[src/rtl/quad_pkg.sv]
`default_nettype none
// ============================================================================
//  quad_pkg
//  Shared definitions for the quadrature velocity block: default parameter
//  values, the sampling FSM state encoding and the signed saturation helper.
//  Revision: 1.0 - initial release
// ============================================================================
package quad_pkg;

  localparam int VEL_W_DEF    = 16;
  localparam int AVG_LOG2_DEF = 2;
  localparam int PER_W_DEF    = 24;

  typedef enum logic [1:0] {
    IDLE  = 2'd0,
    PRIME = 2'd1,
    RUN   = 2'd2
  } state_t;

  // Clamp a 32-bit signed value into the range of a w-bit signed number.
  // The result stays 32 bits wide so callers can compare it with the input
  // to detect that clamping took place.
  function automatic logic signed [31:0] sat_signed(input logic signed [31:0] d,
                                                    input int w);
    logic signed [63:0] hi;
    logic signed [63:0] lo;
    logic signed [63:0] dx;
    hi = (64'sd1 <<< (w - 1)) - 64'sd1;
    lo = -(64'sd1 <<< (w - 1));
    dx = {{32{d[31]}}, d};
    if (dx > hi) return hi[31:0];
    if (dx < lo) return lo[31:0];
    return d;
  endfunction

endpackage
`default_nettype wire

[src/rtl/quad_vel_window.sv]
`default_nettype none
// ============================================================================
//  quad_vel_window
//  Moving-average window: shift register of 2^AVG_LOG2 signed deltas with a
//  running sum and a fill counter. Flush empties the window.
//  Ports:
//    clk, reset_n : clock, asynchronous active-low reset
//    flush        : synchronous empty of taps, sum and fill
//    push         : shift din in, oldest sample drops out of the sum
//    din          : new signed delta
//    sum          : running sum of all taps (grows by AVG_LOG2 bits, cannot wrap)
//    full         : window holds 2^AVG_LOG2 valid samples
//  Revision: 1.0 - initial release
// ============================================================================
module quad_vel_window import quad_pkg::*; #(
  parameter int VEL_W    = VEL_W_DEF,
  parameter int AVG_LOG2 = AVG_LOG2_DEF
) (
  input  logic                             clk,
  input  logic                             reset_n,
  input  logic                             flush,
  input  logic                             push,
  input  logic signed [VEL_W-1:0]          din,
  output logic signed [VEL_W+AVG_LOG2-1:0] sum,
  output logic                             full
);

  localparam int                DEPTH    = 1 << AVG_LOG2;
  localparam int                SUM_W    = VEL_W + AVG_LOG2;
  localparam logic [AVG_LOG2:0] FILL_MAX = (AVG_LOG2 + 1)'(DEPTH);

  logic signed [VEL_W-1:0] taps [DEPTH];
  logic [AVG_LOG2:0]       fill;
  logic signed [SUM_W-1:0] din_ext;
  logic signed [SUM_W-1:0] old_ext;

  assign din_ext = {{AVG_LOG2{din[VEL_W-1]}}, din};
  assign old_ext = {{AVG_LOG2{taps[DEPTH-1][VEL_W-1]}}, taps[DEPTH-1]};
  assign full    = (fill == FILL_MAX);

  // Empty taps hold zero, so subtracting the oldest tap while filling is a no-op.
  always_ff @(posedge clk or negedge reset_n) begin
    if (!reset_n) begin
      for (int i = 0; i < DEPTH; i++) taps[i] <= '0;
      sum  <= '0;
      fill <= '0;
    end else if (flush) begin
      for (int i = 0; i < DEPTH; i++) taps[i] <= '0;
      sum  <= '0;
      fill <= '0;
    end else if (push) begin
      taps[0] <= din;
      for (int i = 1; i < DEPTH; i++) taps[i] <= taps[i-1];
      sum <= sum + din_ext - old_ext;
      if (!full) fill <= fill + (AVG_LOG2 + 1)'(1);
    end
  end

endmodule
`default_nettype wire

[src/rtl/quad_velocity.sv]
`default_nettype none
// ============================================================================
//  quad_velocity
//  Samples the 32-bit quadrature position count every sample_period cycles
//  and reports the saturated signed per-period delta plus a moving average
//  over 2^AVG_LOG2 periods.
//  Ports:
//    clk, reset_n    : clock, asynchronous active-low reset
//    count           : position count (wraps modulo 2^32)
//    clear           : re-prime baseline, flush window, zero outputs
//    sample_period   : period in clk cycles, 0 disables sampling
//    velocity        : saturated delta of the last period, vel_valid strobe
//    velocity_avg    : floor(sum / 2^AVG_LOG2), avg_valid strobe
//    overflow        : sticky saturation flag, overflow_clr clears it
//  Revision: 1.0 - initial release
// ============================================================================
module quad_velocity import quad_pkg::*; #(
  parameter int VEL_W    = VEL_W_DEF,
  parameter int AVG_LOG2 = AVG_LOG2_DEF,
  parameter int PER_W    = PER_W_DEF
) (
  input  logic                    clk,
  input  logic                    reset_n,
  input  logic [31:0]             count,
  input  logic                    clear,
  input  logic [PER_W-1:0]        sample_period,
  output logic signed [VEL_W-1:0] velocity,
  output logic                    vel_valid,
  output logic signed [VEL_W-1:0] velocity_avg,
  output logic                    avg_valid,
  output logic                    overflow,
  input  logic                    overflow_clr
);

  localparam int SUM_W = VEL_W + AVG_LOG2;

  state_t                  state, state_nxt;
  logic [PER_W-1:0]        timer;
  logic [31:0]             prev;
  logic                    tick;
  logic                    period_zero;
  logic                    load;
  logic                    do_delta;
  logic                    flush;
  logic signed [31:0]      delta;
  logic signed [31:0]      clamped;
  logic                    sat_hit;
  logic signed [SUM_W-1:0] sum;
  logic                    full;

  assign period_zero = (sample_period == '0);
  assign tick        = (state != IDLE) && (timer == '0);
  // Modulo-2^32 subtraction makes counter wrap-around transparent.
  assign delta       = count - prev;
  assign clamped     = sat_signed(delta, VEL_W);
  assign sat_hit     = do_delta && (clamped != delta);

  always_ff @(posedge clk or negedge reset_n) begin
    if (!reset_n) state <= IDLE;
    else          state <= state_nxt;
  end

  // clear outranks a tick in the same cycle; a zero period seen at reload
  // drops back to IDLE without producing an output for that tick.
  always_comb begin
    state_nxt = state;
    load      = 1'b0;
    do_delta  = 1'b0;
    flush     = 1'b0;
    if (clear) begin
      flush     = 1'b1;
      load      = 1'b1;
      state_nxt = period_zero ? IDLE : PRIME;
    end else begin
      case (state)
        IDLE: begin
          if (!period_zero) begin
            load      = 1'b1;
            state_nxt = PRIME;
          end
        end
        PRIME, RUN: begin
          if (tick) begin
            load = 1'b1;
            if (period_zero) begin
              flush     = 1'b1;
              state_nxt = IDLE;
            end else begin
              do_delta  = (state == RUN);
              state_nxt = RUN;
            end
          end
        end
        default: state_nxt = IDLE;
      endcase
    end
  end

  always_ff @(posedge clk or negedge reset_n) begin
    if (!reset_n) begin
      timer <= '0;
      prev  <= '0;
    end else begin
      if (load)              timer <= period_zero ? '0 : sample_period - PER_W'(1);
      else if (state != IDLE) timer <= timer - PER_W'(1);
      if (tick && !clear)    prev <= count;
    end
  end

  quad_vel_window #(
    .VEL_W    (VEL_W),
    .AVG_LOG2 (AVG_LOG2)
  ) u_window (
    .clk     (clk),
    .reset_n (reset_n),
    .flush   (flush),
    .push    (do_delta),
    .din     (clamped[VEL_W-1:0]),
    .sum     (sum),
    .full    (full)
  );

  // Average is taken one cycle after the window update, once the window is full.
  always_ff @(posedge clk or negedge reset_n) begin
    if (!reset_n) begin
      velocity     <= '0;
      vel_valid    <= 1'b0;
      velocity_avg <= '0;
      avg_valid    <= 1'b0;
    end else if (clear) begin
      velocity     <= '0;
      vel_valid    <= 1'b0;
      velocity_avg <= '0;
      avg_valid    <= 1'b0;
    end else begin
      vel_valid <= do_delta;
      if (do_delta) velocity <= clamped[VEL_W-1:0];
      avg_valid <= vel_valid && full;
      if (vel_valid && full) velocity_avg <= VEL_W'(sum >>> AVG_LOG2);
    end
  end

  // New saturation wins over a simultaneous clear request.
  always_ff @(posedge clk or negedge reset_n) begin
    if (!reset_n)          overflow <= 1'b0;
    else if (sat_hit)      overflow <= 1'b1;
    else if (overflow_clr) overflow <= 1'b0;
  end

endmodule
`default_nettype wire

[config.mk]
export PLATFORM = ihp-sg13g2
export DESIGN_NAME = quad_velocity
export DESIGN_NICKNAME = d
export VERILOG_FILES = /design/src/rtl/quad_pkg.sv /design/src/rtl/quad_vel_window.sv /design/src/rtl/quad_velocity.sv
export SDC_FILE = /design/constraint.sdc
export NUM_CORES = 1
export LEC_CHECK = 0
export BUFFER_PORTS_ARGS = -buffer_cell sg13g2_buf_4
export CORE_MARGIN = 35
export CORE_UTILIZATION = 55
export DETAILED_ROUTE_END_ITERATION = 6
export PLACE_DENSITY = 0.72
export SKIP_CTS_REPAIR_TIMING = 1
export SLEW_MARGIN = 15
export SYNTH_ARGS = -nofsm -noshare
export SYNTH_HDL_FRONTEND = slang
export SYNTH_SLANG_ARGS = --single-unit
[constraint.sdc]
create_clock -name clk -period 7 [get_ports clk]
set_input_delay 1.4 -clock clk [delete_from_list [all_inputs] [get_ports clk]]
set_output_delay 1.4 -clock clk [all_outputs]
set_load 0.005 [all_outputs]
## Word-level counts from Yosys, hierarchy flattened

Cells that the tools add are included.

| word-level totals | value |
|---|---|
| bits in registers | 178 |
| bits in latches | 0 |
| RAM bits | 0 |
| memory bits (read-only) | 0 |
| input bits | 60 |
| output and inout port bits | 35 |
| word-level logic and storage cells | 89 |
| memories | 0 |

| cells by class | value |
|---|---|
| add/subtract/negate cells | 6 |
| $mul | 0 |
| divide/modulo/power cells | 0 |
| magnitude comparators | 2 |
| eq/ne operators | 7 |
| shifts and indexed selects | 0 |
| mux-type cells | 43 |
| bitwise operators | 0 |
| reduce and logical (&&, ||, !) cells | 17 |

Operator list:

| cell | count |
|---|---|
| 32-bit two-way mux | 4 |
| 64-bit two-way mux | 2 |
| 24-bit two-way mux | 3 |
| 16-bit two-way mux | 4 |
| 24-bit zero test | 2 |
| 24-bit by 1-bit subtractor with 24-bit output, second input constant | 2 |
| 18-bit two-way mux | 2 |
| 32-bit by 16-bit greater-than comparator with 1-bit output, second input constant | 1 |
| 32-bit by 16-bit less-than comparator with 1-bit output, second input constant | 1 |
| 32-bit inequality test | 1 |
| 32-bit subtractor | 1 |
| 1-bit two-way mux | 19 |
| 18-bit by 16-bit adder with 18-bit output | 1 |
| 18-bit by 16-bit subtractor with 18-bit output | 1 |
| 2-bit nonzero test | 6 |
| 3-bit two-way mux | 3 |
| 2-bit two-way mux | 4 |
| 3-bit inequality test, second input constant | 2 |
| 1-bit logical AND | 4 |
| 2-bit case mux with 2 select lines | 1 |
| 2-bit AND reduction | 2 |
| 3-bit by 1-bit adder with 3-bit output, second input constant | 1 |
| 3-bit equality test, second input constant | 1 |
| 2-bit by 1-bit equality test with 1-bit output, second input constant | 1 |
| other kinds (6) | 6 |

## Logic depth before layout (Yosys ltp)

Gate-level depths: netlist of run 1.

| logic depth | value |
|---|---|
| word-level depth | 10 |
| gate-level depth with buffers | 39 |
| depth with buffers taken out | 33 |

## Hierarchy

Synthesis of run 1 repeated with hierarchy kept, for this count alone.

| unflattened totals | value |
|---|---|
| cell total of the unflattened synthesis | 1,563 |
| area total of the unflattened synthesis | 22,078.0 µm² |

By module, submodules not included:

| module | times used | cells an instance | area each (µm²) | sequential area each (µm²) |
|---|---|---|---|---|
| quad_velocity | 1 | 849 | 12,164.6 | 4,556.0 |
| quad_vel_window | 1 | 714 | 9,913.5 | 4,164.0 |

## Worst setup path after synthesis of run 1

Ideal clock, no wire load.

| timing path | value |
|---|---|
| path type | input port to flip-flop |
| from | input port count[0] |
| to | register u_window.sum[17] |
| library setup time | 0.119 ns |
| arrival | 5.770 ns |
| data required time | 6.881 ns |
| path slack | 1.111 ns |
| stages on the path | 37 |
| buffers on the path | 4 |
| cell sequence | nand2b_2 a221oi_1 nor4_1 nor3_2 nand3_1 buf_4 and3_1 buf_4 o21ai_1 nand2_1 xnor2_1 nor4_2 a21oi_2 buf_4 o21ai_1 xnor2_1 nand3_1 a21oi_2 o21ai_1 a22oi_1 o21ai_1 a22oi_1 a21oi_1 o21ai_1 a21oi_1 o21ai_1 buf_4 o21ai_1 o21ai_1 a22oi_1 a21oi_1 a21oi_2 o21ai_1 and4_1 a21oi_2 mux2_1 a21o_1 |

| on the way | value |
|---|---|
| cells in the longest elaborated chain, start to end | 10 |
| elaborated cells on any way between the ends | 13 |
| those cells by class | 3 x add/sub; 2 x order compare; 8 x mux |

RTL lines:

| what | RTL line | text |
|---|---|---|
| start, declared | quad_velocity.sv:24 | `input logic [31:0] count,` |
| 32-bit subtractor * | quad_velocity.sv:54 | `assign delta = count - prev;` |
| 32-bit by 16-bit less-than comparator with 1-bit output | quad_pkg.sv:32 | `if (dx < lo) return lo[31:0];` |
| 1-bit two-way mux (2 in series) | quad_pkg.sv:32 |  |
| 32-bit two-way mux | quad_pkg.sv:33 | `return d;` |
| 32-bit two-way mux * | quad_pkg.sv:32 |  |
| 18-bit by 16-bit adder with 18-bit output * | quad_vel_window.sv:54 | `sum <= sum + din_ext - old_ext;` |
| 18-bit by 16-bit subtractor with 18-bit output * | quad_vel_window.sv:54 |  |
| 18-bit two-way mux * | quad_vel_window.sv:51 | `end else if (push) begin` |
| 18-bit two-way mux * | quad_vel_window.sv:47 | `end else if (flush) begin` |
| end signal, assigned | quad_vel_window.sv:54 |  |
| end, declared | quad_vel_window.sv:24 | `output logic signed [VEL_W+AVG_LOG2-1:0] sum,` |

Mark *: on every way between the ends. The rest lies on a longest branch, timed or not. The select of a mux whose other input is x is not followed.
A chain may end at the register's enable or synchronous reset.

## Worst setup path in the final report of run 1

Same ends and word-level chain as after synthesis.

==> results of run 1 <==
-- final timing paths --
check	start	to	slack (ns)
max	count[0]	u_window.sum[17]	0.38
min	timer[10]	timer[10]	0.28
max reg2reg	prev[7]	u_window.sum[17]	1.29
min reg2reg	timer[10]	timer[10]	0.28
max in group asynchronous	reset_n	prev[28]	4.23
min in group asynchronous	reset_n	u_window.taps[61]	1.24
-- metrics by stage --
step / area [um2] / utilization, %
after detailed placement: 22600 / 59.6
after global routing: 24200 / 63.8
final: 24200 / 63.8
after floorplan: 21400 / -
after global placement: 22600 / 59.6
after CTS: 24200 / 63.8
-- synth_stat cells, drive strengths merged --
cell type | n | area share, %
a21o | 68 | 4.0
a21oi | 105 | 4.6
a221oi | 16 | 1.1
a22oi | 97 | 4.9
and2 | 33 | 1.4
and3 | 10 | 0.59
and4 | 3 | 0.20
buf | 96 | 3.7
dfrbpq | 178 | 41
inv | 126 | 3.2
mux2 | 31 | 2.6
nand2 | 140 | 4.8
nand2b | 58 | 2.6
nand3 | 37 | 1.6
nand3b | 9 | 0.53
nand4 | 18 | 0.92
nor2 | 92 | 3.1
nor2b | 47 | 2.0
nor3 | 36 | 1.7
nor4 | 13 | 0.81
o21ai | 149 | 6.3
or2 | 10 | 0.42
or3 | 3 | 0.18
or4 | 1 | 0.068
xnor2 | 76 | 5.2
xor2 | 39 | 2.6
-- kinds of logic after synthesis --
| group | after synthesis |
|---|---|
| buffers and inverters | 222 |
| and+or+nand+nor | 510 |
| muxes | 31 |
| AOI/OAI and AO/OA | 435 |
| DFF | 178 |
| xor gates and xnor gates | 115 |
-- flip-flops by register name, indices dropped and copies added (netlist names), 2 cells and up --
name	cells
prev	32
state	2
timer	24
u_window.fill	3
u_window.old_ext	16
u_window.sum	18
u_window.taps	48
velocity	16
velocity_avg	16
-- worst register-to-register path, delay by kind of cell (launching register included) --
family	cells	stage delay [ns]
DFF	1	0.19
muxes	1	0.17
buffers and inverters	3	0.35
xor gates and xnor gates	1	0.19
AOI/OAI and AO/OA	18	2.56
and+or+nand+nor	11	2.11
-- routing by layer --
| layer | wire, um | vias to the layer above |
|---|---|---|
| Metal4 | 1250 | 2 |
| Metal3 | 19200 | 247 |
| Metal5 | 17 | - |
| Metal1 | - | 5526 |
| Metal2 | 21600 | 4791 |
-- power by group through the flow --
stage / clock network (W) / registers (W) / logic, W
after CTS: 0.00103 / 0.00141 / 0.000481
final: 0.00103 / 0.00141 / 0.000489
after global placement: 0 / 0.00143 / 0.000470
after global routing: 0.00108 / 0.00142 / 0.000539
after detailed placement: 0 / 0.00143 / 0.000476
after floorplan: 0 / 0.00142 / 0.000375
-- area by class of cell --
class	count	area share, %
flip-flops and latches	178	36.0
clock buffers	49	6.21
inverters	126	2.83
repair buffers	187	8.43
multi-input cells	1091	46.2
clock inverters	14	0.315
==> run_results.csv, run 1 <==
group,metric,value,unit
worst_setup_path,crit_buf_inv,4,
worst_setup_path,max_stage_delay,0.33,ns
sta,setup-tns-final,0,ns
global_route,grt_util_all_layers,7.56,%
global_route,antenna_found_initial,0,
floorplan,core-area,0.0379,mm2
sta,final.setup.worst_slack,0.381,ns
clock_tree,clkTransAtPathRegs,0.03,ns
worst_setup_path,crit_family,"compound AO/OA/AOI/OAI gates",
layout,drive_above_1_share,10.1,%
worst_setup_path,crit_cells,35,
power,p_total,0.00293,W
yosys,synth_xor_area_share,7.81,%
outcome,outcome,"finished with violations",
worst_setup_path,arrival,6.88,ns
worst_setup_path,start_kind,"input pin",
yosys,synth.distinct_cells,36,
layout,synthToLayoutAreaGrowth,13.2,%
sta,worst_slew_pin_slew,0.514,ns
sta,min_period,6.62,ns
layout,antennaDiodeCount,0,
sta,slew_viol_final,0,
drt,drt.antenna.violating_nets,0,
yosys,synth-compound-area-share,21.0,%
drt,vias_per_cell,6.42,
yosys,synthMuxAreaShare,2.63,%
layout,finalNetCount,1693,
placement,hpwl,32800,um
global_route,grt_busiest_layer,"Metal2",
layout,final_cell_mix,"178 x dfrbpq_1, 149 x o21ai_1, 140 x inv_1, 138 x nand2_1, 99 x a21oi_1",
yosys,ys_warn_count,1,
global_route,grt_pass1_wl,66600,um
sta,fmaxAchievable,151,MHz
global_route,overflow,0,
global_route,grt_use_metal4,0,%
outcome,violations,"max-fanout violations",
flow_run,maxCapViolCount,0,
layout,final-seq-area,0.00872,mm2
drt,route.vias.total,10600,
sta,rsz0062_at_grt,"false",
clock_tree,cts_tree,"built",
power,ir_drop,0.00295,V
clock_tree,htreeDepth,5,
clock_tree,insertion_delay,0.38,ns
yosys,ys_seq_area_share,40.8,%
floorplan,initial_core_util,56.4,%
drt,drc,0,
clock_tree,clockRootBuffer,"buf_8",
yosys,syn_inst,1491,
sta,drv_fanout,1,
global_route,use_metal3,12.5,%
worst_setup_path,crit_slowest_cell,"nand3_1",
sta,timing.final.crit_share,94.6,%
floorplan,ios,95,
sta,finalSetupViolations,0,
worst_setup_path,worst_path_most_repeated_cell,"o21ai_1",
placement,dp_cells,1579,
sta,skew,0.0104,ns
worst_setup_path,r2r.worst_path.cells,34,
power,seqPwrFrac,48.3,%
power,power.share.clock,35.0,%
hold_path,hold_class,"flop to flop",
sta,hold_viol,0,
power,p_int,0.00228,W
yosys,synthesis.nets,1551,
yosys,synth_simple_gate_area_share,20.9,%
floorplan,die-area,0.0714,mm2
sta,max-slew-margin-rel,79.5,%
clock_tree,clockBufferDepth,3,
worst_setup_path,path_class,"input pin to flop",
layout,fill_cells,1972,
clock_tree,clock-sinks,178,
floorplan,rows,51,
worst_setup_path,crit_required,7.26,ns
placement,io_buffers,94,
floorplan,die_w,267,um
placement,place_congestion,0.504,
global_route,grt_use_metal2,18.3,%
floorplan,die_h,267,um
yosys,syn_avg_cell_area,14.3,um2
global_route,grt_pass1_vias,10600,
hold_path,hold-path-cell-count,2,
layout,multi_input_area,0.0112,mm2
global_route,grt_max_degree,17,
worst_setup_path,end_kind,"flop",
drt,wl,42000,um
drt,wl_per_cell,25.6,um
layout,final_common_cell,"dfrbpq_1",
drt,drtPass1Iterations,5,
power,netSwitchingPower,0.000644,W
power,combinationalPowerShare,16.7,%
layout,final_cells,1645,
yosys,synth_comb_area_leader,"compound AO/OA/AOI/OAI gates",
drt,drt_iter0_markers,454,
placement,dp_slack,0.0703,ns
power,p_leak,998,nW
yosys,synth_seq_cells,178,
worst_setup_path,crit_fanout,8,
power,p_per_area,121,mW/mm2
yosys,syn_area,0.0214,mm2
clock_tree,numCtsBuffers,49,
power,p_sw_share,22.0,%
floorplan,tapCellCount,0,
sta,hold-worst-slack,0.282,ns
No activity file was read; power rests on OpenSTA's default activity.
==> run 2, diff against run 1 <==
--- a/config.mk
+++ b/config.mk
@@ -7,9 +7,9 @@
 export LEC_CHECK = 0
 export BUFFER_PORTS_ARGS = -buffer_cell sg13g2_buf_4
 export CORE_MARGIN = 35
-export CORE_UTILIZATION = 55
+export CORE_UTILIZATION = 61
 export DETAILED_ROUTE_END_ITERATION = 6
-export PLACE_DENSITY = 0.72
+export PLACE_DENSITY = 0.79
 export SKIP_CTS_REPAIR_TIMING = 1
 export SLEW_MARGIN = 15
 export SYNTH_ARGS = -nofsm -noshare
==> run 2 against run 1 <==
Compared with the run above:
- the run still ends with max-fanout violations unresolved
- cell count unchanged
- count of clock-buffer cells in the layout did not move
- sequential power hardly changed
- highest routed layer unchanged
- maximum frequency is 1.2% higher
- non-clock buffer count did not move
- power is 0.13% higher
- largest power group unchanged
==> run_results.csv, run 2 (same netlist as run 1, synthesis figures left out) <==
group,metric,value,unit
power,p_leak,763,nW
power,p_per_area,121,mW/mm2
worst_setup_path,ff2ff_setup_slack,1.04,ns
worst_setup_path,path_class,"input pin to flop",
drt,wl_per_cell,25.8,um
placement,hpwl,32900,um
sta,fmaxAchievable,153,MHz
floorplan,die_h,257,um
sta,finalSetupViolations,0,
drt,route.vias.total,10800,
worst_setup_path,r2r.worst_path.cells,29,
layout,top_register,"u_window.taps",
worst_setup_path,timing.rr.end,"u_window.old_ext[7]",
clock_tree,cts_tree,"built",
power,ir_drop,0.00390,V
layout,largest_reg_flops,48,
layout,antennaDiodeCount,0,
worst_setup_path,end_kind,"flop",
layout,final_area,0.0242,mm2
sta,timing.final.crit_share,93.4,%
layout,reg_top3,"u_window.taps: 48 flops, prev: 32 flops, timer: 24 flops",
layout,fill_cells,1610,
sta,setup-tns-final,0,ns
layout,synthToLayoutAreaGrowth,13.2,%
global_route,grt_util_all_layers,8.39,%
worst_setup_path,crit_required,7.25,ns
sta,min_period,6.54,ns
global_route,antenna_found_initial,0,
drt,vias_per_cell,6.60,
sta,hold_viol,0,
floorplan,core-area,0.0340,mm2
drt,wl,42500,um
worst_setup_path,timing.rr.start,"timer[0]",
outcome,outcome,"finished with violations",
sta,skew,0.0229,ns
sta,max-slew-margin-rel,73.1,%
clock_tree,insertion_delay,0.38,ns
placement,place_congestion,0.504,
hold_path,hold_class,"flop to flop",
floorplan,rows,48,
global_route,grt_pass1_wl,67800,um
hold_path,hold-path-cell-count,2,
flow_run,maxCapViolCount,0,
sta,worst_slew_pin_slew,0.673,ns
clock_tree,clockRootBuffer,"buf_8",
clock_tree,htreeDepth,5,
clock_tree,numCtsBuffers,49,
clock_tree,clockBufferDepth,3,
worst_setup_path,arrival,6.79,ns
drt,drtPass1Iterations,4,
outcome,violations,"max-fanout violations",
sta,slew_viol_final,0,
sta,drv_fanout,1,
worst_setup_path,crit_fanout,8,
worst_setup_path,max_stage_delay,0.34,ns
floorplan,ios,95,
global_route,overflow,0,
floorplan,die-area,0.0662,mm2
placement,place_area,0.0226,mm2
drt,drt_iter0_markers,592,
layout,final_common_cell,"dfrbpq_1",
worst_setup_path,crit_slowest_cell,"nand3_1",
hold_path,min_from,"timer[9]",
drt,drt.antenna.violating_nets,0,
hold_path,hold_end,"timer[9]",
layout,drive_above_1_share,10.1,%
clock_tree,clkTransAtPathRegs,0.03,ns
placement,io_buffers,94,
drt,drc,0,
layout,final_cell_mix,"178 x dfrbpq_1, 149 x o21ai_1, 140 x inv_1, 138 x nand2_1, 99 x a21oi_1",
global_route,grt_max_degree,17,
floorplan,die_w,257,um
sta,rsz0062_at_grt,"false",
global_route,grt_pass1_vias,10600,
layout,finalNetCount,1693,
worst_setup_path,worst_path_most_repeated_cell,"o21ai_1",
clock_tree,clock-sinks,178,
worst_setup_path,start_kind,"input pin",
floorplan,initial_core_util,63.0,%
floorplan,tapCellCount,0,
## run 2: worst max-delay path by stage
stage	startpoint	end	slack (ns)
floorplan	count[0]	u_window.sum[17]	1.11
global placement	count[0]	u_window.sum[17]	0.37
detailed placement	count[0]	u_window.sum[17]	0.14
CTS	count[0]	u_window.sum[17]	0.43
global route	count[0]	u_window.sum[17]	0.06
finish	count[0]	u_window.sum[17]	0.46
## run 2: cell type report
class | count | area, um2 | share of cell area, %
flip-flops and latches | 178 | 8720 | 36.0
clock buffers | 49 | 1500 | 6.21
inverters | 126 | 686 | 2.83
multi-input cells | 1091 | 11200 | 46.2
repair buffers | 187 | 2040 | 8.43
clock inverters | 14 | 76.2 | 0.315
## run 2: report_power, final
group | switching [W] | total [W] | internal, W
clock | 0.000339 | 0.00102 | 0.000684
combinational | 0.000294 | 0.000495 | 0.000200
sequential | 0.0000143 | 0.00142 | 0.00140
total | 0.000648 | 0.00293 | 0.00229
## run 2: per-stage QoR
step                hold WS (ns)  setup WS (ns)  utilization [%]  cells  total power (W)
floorplan                  0.260           1.11                -   1491          0.00180
global placement           0.273          0.368             66.6   1579          0.00189
detailed placement         0.280          0.140             66.6   1579          0.00190
CTS                        0.285          0.433             71.2   1642          0.00293
global route               0.255         0.0602             71.3   1645          0.00304
finish                     0.284          0.462             71.3   1645          0.00293
## run 2: per-layer routing
layer	up-vias	global-route usage, %	wire, um
Metal4	2	0.0714	1510
Metal2	5019	21.3	22500
Metal1	5527	-	-
Metal3	301	13.0	18500
Metal5	-	0	9
## run 2: critical path, delay by kind of cell
kind	cells	cell delay, ns
buffers and inverters	4	0.41
XOR/XNOR	1	0.16
AO/OA/AOI/OAI	18	2.61
multiplexers	1	0.16
AND/OR/NAND/NOR	11	2.06
==> run 3, diff against run 2 <==
--- a/config.mk
+++ b/config.mk
@@ -5,9 +5,10 @@
 export SDC_FILE = /design/constraint.sdc
 export NUM_CORES = 1
 export LEC_CHECK = 0
+export ABC_AREA = 1
 export BUFFER_PORTS_ARGS = -buffer_cell sg13g2_buf_4
 export CORE_MARGIN = 35
-export CORE_UTILIZATION = 61
+export CORE_UTILIZATION = 60
 export DETAILED_ROUTE_END_ITERATION = 6
 export PLACE_DENSITY = 0.79
 export SKIP_CTS_REPAIR_TIMING = 1
==> run 3 against run 2 <==
Compared with the run above:
- the run still ends with max-fanout violations unresolved
- cell count decreased by 0.85%
- non-clock buffer count shrank 12
- sequential power is essentially flat
- maximum frequency grew 21%
- global-route usage is 1.0 points lower
- count of clock-buffer cells in the layout is the same
- sequential share of layout area up 3.1 points
- synthesized area fell by 10%
- die area fell by 6.5%
- highest routed layer unchanged
- core utilization is 0.50 points higher
- largest power group unchanged
- clock skew fell by 0.016 ns
==> run_results.csv, run 3 <==
group,metric,value,unit
placement,io_buffers,94,
worst_setup_path,arrival,5.65,ns
outcome,outcome,"finished with violations",
yosys,synth_seq_cells,178,
floorplan,tapCellCount,0,
yosys,netlist.area_leader.share,45.5,%
power,p_int,0.00217,W
yosys,ys_warn_count,1,
yosys,ys_seq_area_share,45.5,%
sta,hold_viol,0,
clock_tree,numCtsBuffers,49,
drt,route.vias.total,9183,
sta,slew_viol_final,0,
flow_run,maxCapViolCount,0,
global_route,antenna_found_initial,0,
global_route,overflow,0,
floorplan,ios,95,
yosys,synth.largest_area_cell,"dfrbpq_1",
placement,hpwl,27500,um
placement,dp_cells,1568,
global_route,grt_pass1_wl,55600,um
drt,vias_per_cell,5.63,
sta,max-slew-margin-rel,83.0,%
hold_path,hold_class,"flop to flop",
layout,final_cells,1631,
layout,largest_reg_flops,48,
power,seqPwrFrac,52.9,%
layout,finalNetCount,1679,
worst_setup_path,start_kind,"input pin",
worst_setup_path,worst_path_most_repeated_cell,"nand2_2",
global_route,grt_max_degree,17,
sta,worst_slew_pin_slew,0.427,ns
floorplan,core-area,0.0310,mm2
layout,post-route-util,71.8,%
worst_setup_path,crit_fanout,8,
clock_tree,cts_tree,"built",
placement,place_congestion,0.502,
power,ir_drop,0.00287,V
worst_setup_path,max_stage_delay,0.28,ns
floorplan,initial_core_util,61.7,%
clock_tree,insertion_delay,0.37,ns
power,combinationalPowerShare,8.7,%
drt,drt.antenna.violating_nets,0,
layout,final_cell_mix,"299 x nand2_1, 235 x inv_1, 178 x o21ai_1, 178 x dfrbpq_1, 135 x nor2_1",
clock_tree,clockBufferDepth,3,
sta,drv_fanout,1,
clock_tree,clkTransAtPathRegs,0.03,ns
yosys,synthesis.nets,1495,
yosys,syn_avg_cell_area,13.4,um2
worst_setup_path,path_class,"input pin to flop",
outcome,violations,"max-fanout violations",
layout,top_register,"u_window.taps",
sta,skew,0.00656,ns
drt,drtPass1Iterations,7,
drt,wl,34500,um
floorplan,die_h,249,um
power,power.share.clock,38.4,%
power,p_leak,687,nW
yosys,synth_ff_type,"dfrbpq_1",
yosys,synth.distinct_cells,32,
global_route,grt_util_all_layers,7.39,%
floorplan,die_w,249,um
layout,antennaDiodeCount,0,
sta,finalSetupViolations,0,
yosys,synthTopCellsByCount,"299 x nand2_1, 221 x inv_1, 178 x dfrbpq_1, 178 x o21ai_1, 135 x nor2_1",
floorplan,die-area,0.0619,mm2
yosys,syn_area,0.0192,mm2
drt,drt_iter0_markers,435,
power,p_sw_share,18.1,%
layout,final_common_cell,"nand2_1",
worst_setup_path,crit_slowest_cell,"o21ai_1",
drt,wl_per_cell,21.2,um
sta,rsz0062_at_grt,"false",
sta,setup-tns-final,0,ns
yosys,syn_inst,1435,
layout,reg_top3,"u_window.taps: 48 flops, prev: 32 flops, timer: 24 flops",
yosys,synth_area_leaders,"dfrbpq_1 45%, nand2_1 11%, o21ai_1 8.4%",
power,p_per_area,119,mW/mm2
layout,drive_above_1_share,13.1,%
worst_setup_path,end_kind,"flop",
yosys,synth.most_common_cell,"nand2_1",
sta,min_period,5.39,ns
floorplan,rows,46,
drt,drc,0,
power,netSwitchingPower,0.000481,W
global_route,grt_pass1_vias,9232,
sta,fmaxAchievable,185,MHz
clock_tree,clockRootBuffer,"buf_8",
clock_tree,clock-sinks,178,
sta,timing.final.crit_share,77.0,%
clock_tree,htreeDepth,5,
worst_setup_path,crit_required,7.26,ns
layout,synthToLayoutAreaGrowth,16.3,%
==> run 3: cell types whose count changed after synthesis, sizes merged, moves of 49 or more <==
cell	delta
nor2	+49
inv	+107
a21o	-65
a22oi	-94
buf	-54
nand2	+204
==> run 3: worst paths after layout <==
| check | startpoint | endpoint | slack (ns) | cells past startpoint |
|---|---|---|---|---|
| max in group asynchronous | reset_n | timer[4] | 4.31 | 7 |
| hold / removal | u_window.taps[32] | u_window.taps[16] | 0.28 | 2 |
| hold reg to reg | u_window.taps[32] | u_window.taps[16] | 0.28 | 2 |
| setup reg to reg | prev[0] | u_window.sum[16] | 2.49 | 50 |
| min in group asynchronous | reset_n | u_window.taps[40] | 1.23 | 1 |
| setup / recovery | count[0] | u_window.sum[16] | 1.61 | 52 |
==> run 3: stage by stage <==
| step | power (W) | cell area (um2) | setup WS [ns] | hold WS (ns) |
|---|---|---|---|---|
| floorplan | 0.00157 | 19200 | 2.10 | 0.259 |
| global placement | 0.00164 | 20700 | 1.40 | 0.273 |
| detailed placement | 0.00164 | 20700 | 1.30 | 0.275 |
| CTS | 0.00266 | 22300 | 1.66 | 0.273 |
| global route | 0.00273 | 22300 | 1.11 | 0.292 |
| finish | 0.00265 | 22300 | 1.61 | 0.284 |
==> run 3: logic make-up (layout without fill, tap and decap cells) <==
group / count (synthesis) / in the layout / share of synthesized area (%)
XOR/XNOR: 72 / 72 / 5.45
multiplexers: 1 / 1 / 0.0947
flip-flops: 178 / 178 / 45.5
AO/OA/AOI/OAI: 287 / 287 / 14.0
buffers and inverters: 275 / 471 / 8.95
AND/OR/NAND/NOR: 622 / 622 / 26.1
==> run 3: area by class of cell <==
cell class | instances | area (um2)
Multi-Input combinational cell | 982 | 8730
Sequential cell | 178 | 8720
Fill cell | 1495 | 8760
Clock buffer | 49 | 1500
Inverter | 233 | 1300
Clock inverter | 14 | 76.2
Timing Repair Buffer | 175 | 1950
==> run 3: worst max-delay path: cells and delay by family <==
kind	cells	cell delay [ns]
AOI/OAI and AO/OA	4	0.65
xor gates and xnor gates	3	0.38
buffers and inverters	5	0.57
and+or+nand+nor	40	2.67
==> run 3: per-layer routing <==
layer / up-vias / GRT usage (%) / routed length [um]
Metal1: 5014 / - / -
Metal2: 4033 / 16.9 / 17400
Metal3: 134 / 12.9 / 16500
Metal4: 2 / 0.0623 / 658
Metal5: - / 0 / 11
==> run 3: power groups by stage <==
| stage | clock network (W) | registers (W) | logic [W] |
|---|---|---|---|
| after floorplan | 0 | 0.00141 | 0.000160 |
| after global placement | 0 | 0.00141 | 0.000222 |
| after detailed placement | 0 | 0.00141 | 0.000228 |
| after CTS | 0.00103 | 0.00140 | 0.000229 |
| after global routing | 0.00107 | 0.00140 | 0.000257 |
| final | 0.00102 | 0.00140 | 0.000230 |
